File: src/rtl/seg7_pkg.sv
// Shared seven-segment constants: glyph table, blank pattern and lookup helper.
package seg7_pkg;

    localparam logic [7:0] SEG_BLANK = 8'hFF;

    // Active-high gfedcba glyphs; entry n is the glyph for hex digit n.
    localparam logic [15:0][6:0] GLYPH_TABLE = {
        7'h71, 7'h79, 7'h5E, 7'h39, 7'h7C, 7'h77, 7'h6F, 7'h7F,
        7'h07, 7'h7D, 7'h6D, 7'h66, 7'h4F, 7'h5B, 7'h06, 7'h3F
    };

    function automatic logic [6:0] glyph_of(input logic [3:0] nib);
        return GLYPH_TABLE[nib];
    endfunction

endpackage

File: src/rtl/seg7_glyph_rom.sv
// Combinational hex nibble to active-high gfedcba glyph.
module seg7_glyph_rom
    import seg7_pkg::*;
(
    input  logic [3:0] nib,
    output logic [6:0] glyph
);

    // Table lookup through the package helper.
    always_comb begin
        glyph = glyph_of(nib);
    end

endmodule

File: src/rtl/seg7_scan_n.sv
// Self-clocked N-digit multiplexed seven-segment driver for common-anode
// displays: prescaler, digit scan, guard interval, frame-synchronous shadow
// of display data, per-digit blink and leading-zero suppression.
module seg7_scan_n
    import seg7_pkg::*;
#(
    parameter int DIGITS       = 8,
    parameter int CLK_DIV      = 50000,
    parameter int GUARD        = 1,
    parameter int BLINK_FRAMES = 64
) (
    input  logic                  clk,
    input  logic                  rst_n,
    input  logic [4*DIGITS-1:0]   hexs,
    input  logic [DIGITS-1:0]     point,
    input  logic [DIGITS-1:0]     les,
    input  logic [DIGITS-1:0]     blink_en,
    input  logic                  lz_blank,
    output logic [DIGITS-1:0]     an,
    output logic [7:0]            segment,
    output logic                  frame_done
);

    localparam int CW = $clog2(CLK_DIV);
    localparam int IW = $clog2(DIGITS);
    localparam int BW = (BLINK_FRAMES > 1) ? $clog2(BLINK_FRAMES) : 1;

    logic [CW-1:0]         c;
    logic [IW-1:0]         idx;
    logic [4*DIGITS-1:0]   sh_hex;
    logic [DIGITS-1:0]     sh_point;
    logic [DIGITS-1:0]     sh_les;
    logic [DIGITS-1:0]     sh_blink;
    logic [BW-1:0]         blink_cnt;
    logic                  blink_phase;
    logic                  load_pending;

    logic                  slot_end;
    logic                  frame_end;
    logic                  guarded;
    logic [3:0]            nib;
    logic [6:0]            glyph;
    logic [DIGITS-1:0]     upper_zero;
    logic [DIGITS-1:0]     an_nxt;
    logic [7:0]            seg_nxt;

    // Slot and frame boundary decode.
    always_comb begin
        slot_end  = (c == CW'(CLK_DIV - 1));
        frame_end = slot_end && (idx == IW'(DIGITS - 1));
        guarded   = (c < CW'(GUARD));
    end

    // Slot prescaler and digit index.
    always_ff @(posedge clk or negedge rst_n) begin
        if (!rst_n) begin
            c   <= '0;
            idx <= '0;
        end else begin
            if (slot_end) begin
                c   <= '0;
                idx <= (idx == IW'(DIGITS - 1)) ? '0 : idx + 1'b1;
            end else begin
                c <= c + 1'b1;
            end
        end
    end

    // Shadow registers: loaded once after reset and then only at frame end.
    always_ff @(posedge clk or negedge rst_n) begin
        if (!rst_n) begin
            sh_hex       <= '0;
            sh_point     <= '0;
            sh_les       <= '0;
            sh_blink     <= '0;
            load_pending <= 1'b1;
        end else begin
            if (load_pending || frame_end) begin
                sh_hex   <= hexs;
                sh_point <= point;
                sh_les   <= les;
                sh_blink <= blink_en;
            end
            load_pending <= 1'b0;
        end
    end

    // Blink half-period counter, advanced once per frame.
    always_ff @(posedge clk or negedge rst_n) begin
        if (!rst_n) begin
            blink_cnt   <= '0;
            blink_phase <= 1'b0;
        end else if (frame_end) begin
            if (blink_cnt == BW'(BLINK_FRAMES - 1)) begin
                blink_cnt   <= '0;
                blink_phase <= ~blink_phase;
            end else begin
                blink_cnt <= blink_cnt + 1'b1;
            end
        end
    end

    // Nibble of the digit currently being scanned.
    always_comb begin
        nib = sh_hex[{idx, 2'b00} +: 4];
    end

    seg7_glyph_rom u_rom (
        .nib   (nib),
        .glyph (glyph)
    );

    // Digit i is a leading zero when it and every higher digit are zero.
    always_comb begin
        upper_zero = '0;
        for (int unsigned k = 0; k < DIGITS; k++) begin
            upper_zero[k] = ((sh_hex >> (4 * k)) == '0);
        end
    end

    // Next anode/segment pattern with blank priority: les/blink, then zero suppression.
    always_comb begin
        an_nxt  = '1;
        seg_nxt = SEG_BLANK;
        if (!guarded) begin
            an_nxt[idx] = 1'b0;
            if (sh_les[idx] || (sh_blink[idx] && blink_phase)) begin
                seg_nxt = SEG_BLANK;
            end else if (lz_blank && (idx != '0) && upper_zero[idx]) begin
                seg_nxt = {~sh_point[idx], 7'h7F};
            end else begin
                seg_nxt = ~{sh_point[idx], glyph};
            end
        end
    end

    // Registered outputs.
    always_ff @(posedge clk or negedge rst_n) begin
        if (!rst_n) begin
            an         <= '1;
            segment    <= SEG_BLANK;
            frame_done <= 1'b0;
        end else begin
            an         <= an_nxt;
            segment    <= seg_nxt;
            frame_done <= frame_end;
        end
    end

endmodule

File: config.mk
export PLATFORM = ihp-sg13g2
export DESIGN_NAME = seg7_scan_n
export DESIGN_NICKNAME = d
export VERILOG_FILES = /design/src/rtl/seg7_pkg.sv /design/src/rtl/seg7_glyph_rom.sv /design/src/rtl/seg7_scan_n.sv
export SDC_FILE = /design/constraint.sdc
export NUM_CORES = 1
export LEC_CHECK = 0
export ABC_AREA = 1
export BUFFER_PORTS_ARGS = -buffer_cell sg13g2_buf_4
export CAP_MARGIN = 0
export CELL_PAD_IN_SITES_DETAIL_PLACEMENT = 1
export CELL_PAD_IN_SITES_GLOBAL_PLACEMENT = 1
export CORE_UTILIZATION = 49
export DETAILED_ROUTE_END_ITERATION = 7
export PLACE_DENSITY = 0.95
export SETUP_SLACK_MARGIN = 0.15
export SLEW_MARGIN = 30
export SYNTH_ARGS = -nofsm -noshare
export SYNTH_HDL_FRONTEND = slang
export SYNTH_HIERARCHICAL = 1
export SYNTH_SLANG_ARGS = --single-unit
File: constraint.sdc
create_clock -name clk -period 3.7 [get_ports clk]
set_clock_uncertainty 0.15 [all_clocks]
set_input_delay 0.185 -clock clk [delete_from_list [all_inputs] [get_ports clk]]
set_output_delay 0.185 -clock clk [all_outputs]
set_load 0.03 [all_outputs]
==> results of run 1 <==
cell usage in the layout (no fill, tap or decap), drive strengths merged, types with 3 or more instances in the layout:
cell         Yosys  routed
buf             17     124
dfrbpq         100     100
inv             63      75
dlygate4sd3      0      57
nand2           51      51
mux2            39      39
o21ai           31      31
nor2            25      25
nor3            23      23
nand3           21      21
a22oi           15      15
a21oi           13      13
a221oi          10      10
nor2b            9       9
xnor2            7       7
nor4             6       6
nand4            5       5
xor2             5       5
nand2b           3       3
and2             3       3
worst max path at each step:
stage,endpoint,slack (ps)
after floorplan,segment[3]$_DFF_PN1_,1990
after CTS,segment[3]$_DFF_PN1_,1490
after global routing,segment[6]$_DFF_PN1_,1140
final,segment[6]$_DFF_PN1_,1340
after global placement,segment[3]$_DFF_PN1_,1700
after detailed placement,segment[3]$_DFF_PN1_,1510
cell families (layout without fill, tap and decap cells):
| family | count (synthesis) | in the layout | share of synthesized area |
|---|---|---|---|
| AOI/OAI and AO/OA | 71 | 71 | 0.08824 |
| xor gates and xnor gates | 12 | 12 | 0.02099 |
| buffers and inverters | 80 | 256 | 0.06230 |
| DFF | 100 | 100 | 0.5902 |
| muxes | 39 | 39 | 0.08525 |
| other | 1 | 1 | 0.0008744 |
| and+or+nand+nor | 147 | 147 | 0.1521 |
layer usage:
layer   GRT usage  vias to the layer above
Metal5          0                        -
Metal4    0.01523                        0
Metal3     0.1481                      210
Metal2     0.3243                     1970
Metal1          -                     1940
sequential cells by signal, summed over array words and instances (netlist names), 3 cells and up:
| register | count |
|---|---|
| an | 8 |
| blink_cnt | 6 |
| c | 16 |
| idx | 3 |
| segment | 8 |
| sh_blink | 8 |
| sh_hex | 32 |
| sh_les | 8 |
| sh_point | 8 |
power by group:
group | switching (mW) | internal [mW] | total [mW]
logic | 0.113 | 0.126 | 0.239
registers | 0.0356 | 1.52 | 1.56
clock network | 0.297 | 0.337 | 0.635
area by class of cell:
cell class,count,area share
Clock buffer,17,0.03614
Clock inverter,12,0.006023
Sequential cell,100,0.4517
Timing Repair Buffer,164,0.2076
Inverter,63,0.03246
Multi-Input combinational cell,269,0.2654
Tie cell,1,0.0006692
per-stage QoR:
| stage | area, sq um | utilization | setup WS [ps] | hold slack (ps) | total power, mW |
|---|---|---|---|---|---|
| 6_report | 10840 | 0.6511 | 1339 | 126.0 | 2.431 |
| 5_1_grt | 10840 | 0.6511 | 1142 | 137.3 | 2.497 |
| 4_1_cts | 10840 | 0.6511 | 1490 | 126.8 | 2.403 |
| 3_5_place_dp | 9457 | 0.5678 | 1510 | 115.7 | 1.751 |
| 3_3_place_gp | 9457 | 0.5678 | 1701 | 109.3 | 1.741 |
| 2_1_floorplan | 8301 | - | 1990 | 97.57 | 1.653 |
repair_timing:
item | 4_1_cts | 5_1_grt
resized for setup | 0 | 0
endpoints found under the hold margin | 60 | 0
hold buffers | 57 | 0
==> impl_metrics.ini, run 1 <==
[outcome]
status = complete, but fails checks
violations = fanout limit

[finish]
final_nets = 675
instances_no_fill = 626
multi_input_area_sq_um = 2878
n_antenna_cell = 0
drive_above_1_share = 0.1661
seq_area_sq_um = 4899
area_growth_pct = 30.65
fill_cells = 1000

[grt]
grt_max_degree = 17
grt_first_pass_wirelength_um = 34010
track_usage = 0.1164
overflow = 0
antenna_found_initial = 0
grt_pass1_vias = 4242

[clock_tree]
cts-root-buf = buf_4
tritoncts = built
ctsLongestPathBuffers = 2
postCtsSetupBuffers = 0
clock_sinks = 100
cts_buffers = 17
htree_levels = 4
clk_pin_slew_worst_paths_ps = 40
clk_latency_ps = 350

[critical_path]
reg2regPathDepth = 11
critPathKind = reg -> reg
critPathLaunch = idx[1]$_DFFE_PN0P_
path_buf_inv = 5
r2r_slack_ps = 1340
required_ps = 3730
cp.depth = 11
setup.worst_path.end_class = flop
cp-start-kind = flop
cp_max_fo = 8
crit_family = buffers and inverters
crit_chain = inv_1 > nand2_1 > inv_1 > buf_1 > a221oi_1 > a22oi_1 > inv_1 > a21oi_1 > o21ai_1 > inv_1 > nor3_1
crit_top_cell = inv_1
cp_slowest_cell = dfrbpq_1
slowest_delay_ps = 290
r2r-start = idx[1]$_DFFE_PN0P_
crit_arrival_ps = 2390
r2r_end = segment[6]$_DFF_PN1_

[placed_design]
dp_hpwl_um = 13550
dp_cells = 540
gp_congestion = 0.5448
io_buffers = 75

[synthesis]
synth_top_cell_by_area = dfrbpq_1
avgSynthCellArea_sq_um = 18.45
syn-num-nets = 509
synth_seq_area_share = 0.5902
synth_flop_cell = dfrbpq_1
yosysTopAreaCellShare = 0.5902
synth_common_cells = dfrbpq_1 (100), inv_1 (60), nand2_1 (46)
syn_area_sq_um = 8301
synth.most_common_cell = dfrbpq_1
synth.area.top_cells = dfrbpq_1 (59%), mux2_1 (8.5%), nand2_1 (4.0%)
yosysWarnings = 4
syn_inst = 450
synth.distinct_cells = 29
synth-seq-cells = 100

[timing]
max_slew_margin = 0.8346
hold_viol_final = 0
clock.fmax_ghz = 0.4236
rsz0062_at_grt = false
period_share = 0.6381
setup_violations = 0
drv_fanout = 1
fin_tns_setup_ps = 0
worst_pin_slew_ps = 414.7
slew_violations = 0
min_period_ps = 2361

[power_and_ir_drop]
ir_worst_vdd_mv = 3.158
leakage_nw = 381.7
power_density_nw_per_um2 = 224.1

[floorplan]
dieWidth_um = 165.2
initial_core_util = 0.4984
pin_count = 76
dieHeight_um = 165.2
row_count = 34
dieArea_sq_um = 27280
coreArea_sq_um = 16660
tap_cells = 0

[routing]
vias_per_cell = 6.581
via_count = 4120
first_iter_violations = 474
drtPass1Iterations = 4
wl_per_cell_um = 35.73
metal4_wirelength_um = 1938
antenna_left = 0
topRoutingLayerUsed = Metal4
wl_metal2_um = 12190
route.detailed.drc = 0
dr_wl_metal3_um = 8238
drt-total-wl_um = 22370

[worst_hold_path]
min_path_cells = 1
hp-start = c[0]$_DFF_PN0_
min_to = c[0]$_DFF_PN0_
worstHoldPathType = reg -> reg

[run]
drv_cap = 0
No activity file was read; power rests on OpenSTA's default activity.
==> run 2, diff against run 1 <==
--- a/config.mk
+++ b/config.mk
@@ -5,14 +5,14 @@
 export SDC_FILE = /design/constraint.sdc
 export NUM_CORES = 1
 export LEC_CHECK = 0
-export ABC_AREA = 1
+export ABC_AREA = 0
 export BUFFER_PORTS_ARGS = -buffer_cell sg13g2_buf_4
 export CAP_MARGIN = 0
 export CELL_PAD_IN_SITES_DETAIL_PLACEMENT = 1
 export CELL_PAD_IN_SITES_GLOBAL_PLACEMENT = 1
-export CORE_UTILIZATION = 49
+export CORE_UTILIZATION = 43
 export DETAILED_ROUTE_END_ITERATION = 7
-export PLACE_DENSITY = 0.95
+export PLACE_DENSITY = 0.86
 export SETUP_SLACK_MARGIN = 0.15
 export SLEW_MARGIN = 30
 export SYNTH_ARGS = -nofsm -noshare
==> constraint.sdc (replaced) <==
create_clock -name clk -period 2.1 [get_ports clk]
set_clock_uncertainty 0.15 [all_clocks]
set_input_delay 0.105 -clock clk [delete_from_list [all_inputs] [get_ports clk]]
set_output_delay 0.105 -clock clk [all_outputs]
set_load 0.03 [all_outputs]
==> impl_metrics.ini, run 2 <==
[routing]
antenna_left = 0
wl_per_cell_um = 33.18
first_iter_violations = 186
via_count = 3514
drt-total-wl_um = 18380
route.detailed.drc = 0
drtPass1Iterations = 4
vias_per_cell = 6.343

[synthesis]
synth_comb_area_leader = multiplexers
yosysWarnings = 4
yosysTopAreaCellShare = 0.5758
synth.distinct_cells = 34
synth-seq-cells = 100
synthMuxAreaShare = 0.1971
syn_inst = 369
synth-simple-area-share = 0.1081
synth_common_cells = dfrbpq_1 (100), mux2_1 (63), nor2_1 (26)
avgSynthCellArea_sq_um = 23.06
synth_seq_area_share = 0.5758
synth_flop_cell = dfrbpq_1
synth_top_cell_by_area = dfrbpq_1
syn_area_sq_um = 8508
syn-num-nets = 428
synth.most_common_cell = dfrbpq_1
synth.area.top_cells = dfrbpq_1 (58%), mux2_1 (13%), mux4_1 (6.3%)
synth-compound-area-share = 0.02366
synth_xor_xnor_area_share = 0.04607

[floorplan]
coreArea_sq_um = 19070
dieWidth_um = 175.7
initial_core_util = 0.4461
dieArea_sq_um = 30860
pin_count = 76
row_count = 36
dieHeight_um = 175.7
tap_cells = 0

[finish]
area_growth_pct = 34.23
layout_commonest_cell = dfrbpq_1
n_antenna_cell = 0
regMostFlops = sh_hex
biggestRegsByFlops = sh_hex: 32 flops, c: 16 flops
final_nets = 603
largest_reg_flops = 32
drive_above_1_share = 0.2058
final_cell_mix = dfrbpq_1 (99), buf_4 (76), mux2_1 (63)

[clock_tree]
ctsLongestPathBuffers = 2
clk_pin_slew_worst_paths_ps = 30
tritoncts = built
htree_levels = 4
clk_latency_ps = 310
clock_sinks = 100
cts-root-buf = buf_8
cts_buffers = 17

[critical_path]
setup.worst_path.end_class = flop
required_ps = 2130
slowest_delay_ps = 230
crit_family = simple AND/OR/NAND/NOR gates
crit_arrival_ps = 1800
path_buf_inv = 2
crit_chain = or4_1 > nor4_2 > nand3_1 > o21ai_1 > buf_2 > buf_2 > mux2_1
cp_max_fo = 8
crit_top_cell = buf_2
critPathKind = reg -> reg
cp-start-kind = flop
cp_slowest_cell = or4_1

[grt]
track_usage = 0.08396
grt_max_degree = 17
antenna_found_initial = 0
overflow = 0
grt_pass1_vias = 3834
grt_first_pass_wirelength_um = 28620

[timing]
min_period_ps = 1774
fin_tns_setup_ps = 0
hold_viol_final = 0
worst_pin_slew_ps = 486.2
setup_violations = 0
slew_violations = 0
clock.fmax_ghz = 0.5636
rsz0062_at_grt = false
period_share = 0.8449
drv_fanout = 1
setup_slack_ps = 325.8
max_slew_margin = 0.8061

[outcome]
status = complete, but fails checks
violations = fanout limit

[power_and_ir_drop]
power_density_nw_per_um2 = 431.9
ir_worst_vdd_mv = 8.503
clkPwrFrac = 0.359
p_int_mw = 4.096
switching_share = 0.1694
power_switching_mw = 0.8356
seqPwrFrac = 0.556
leakage_nw = 529.6
p_comb_frac = 0.085

[placed_design]
dp_hpwl_um = 11790
gp_congestion = 0.5235
io_buffers = 75
detailedPlace.worstSlack_ps = 231.4

[run]
drv_cap = 0

[worst_hold_path]
worstHoldPathType = in -> reg
## run 2: cell count changes in the layout (fill, tap and decap cells not counted), sizes merged, moves of 8 or more
cell,delta
mux2,+24
o21ai,-24
a21oi,-10
a22oi,-11
xnor2,+10
mux4,+14
inv,-38
nand2,-30
a221oi,-8
buf,+10
nor3,-18
nor2b,-8
nand3,-9
## run 2: power groups by stage
stage               logic (mW)  registers [mW]  clock network, mW
finish                   0.419            2.74               1.77
global route             0.450            2.75               1.85
CTS                      0.410            2.74               1.76
detailed placement       0.337            2.76                  0
global placement         0.326            2.76                  0
floorplan                0.211            2.74                  0
## run 2: area by class of cell
cell class,instances,area (sq um)
inverters,25,136.1
fillers,1075,7653
flip-flops and latches,100,4901
multi-input cells,225,3193
tie cells,1,7.258
repair buffers,174,2368
clock inverters,12,65.32
clock buffers,17,749.3
## run 2: what timing repair did
action	4_1_cts	5_1_grt
resized for setup	0	8
hold buffers	57	0
endpoints found under the hold margin	59	0
setup buffers	0	3
endpoints found under the setup margin	0	42
## run 2: worst paths after layout
| check | startpoint | end | slack [ps] | cells past startpoint |
|---|---|---|---|---|
| setup / recovery | c[10]$_DFF_PN0_ | sh_blink[0]$_DFFE_PN0P_ | 330 | 7 |
| hold / removal | lz_blank | segment[2]$_DFF_PN1_ | 10 | 4 |
| setup reg to reg | c[10]$_DFF_PN0_ | sh_blink[0]$_DFFE_PN0P_ | 330 | 7 |
| hold reg to reg | blink_phase$_DFFE_PN0P_ | blink_phase$_DFFE_PN0P_ | 140 | 1 |
| max in group asynchronous | rst_n | c[10]$_DFF_PN0_ | 930 | 5 |
| min in group asynchronous | rst_n | sh_hex[19]$_DFFE_PN0P_ | 240 | 2 |
## run 2: through the flow
stage	hold slack, ps	power [mW]	area, sq um	cells	util
after global routing	28.93	5.056	11420	554	0.5987
after global placement	119.8	3.082	9633	465	0.5050
after CTS	3.891	4.912	11380	551	0.5966
after floorplan	52.01	2.949	8508	369	-
after detailed placement	134.4	3.098	9633	465	0.5050
final	11.39	4.932	11420	554	0.5987
## run 2: cells by family after synthesis
group	count (synthesis)
buffers and inverters	43
XOR/XNOR	27
multiplexers	77
flip-flops	100
other	1
AO/OA/AOI/OAI	19
AND/OR/NAND/NOR	102
## run 2: worst reg2reg max path, stage delays in order, from the launching register on
cell	delay, ps
dfrbpq_1	210
or4_1	230
nor4_2	180
nand3_1	150
o21ai_1	170
buf_2	190
buf_2	180
mux2_1	200
## run 2: metal layers
layer   vias to the layer above  wire (um)  global-route usage
Metal2                     1711      10810              0.2372
Metal3                       61       7053              0.1117
Metal1                     1742          -                   -
Metal4                        0        514            0.002052
Metal5                        -          0                   0
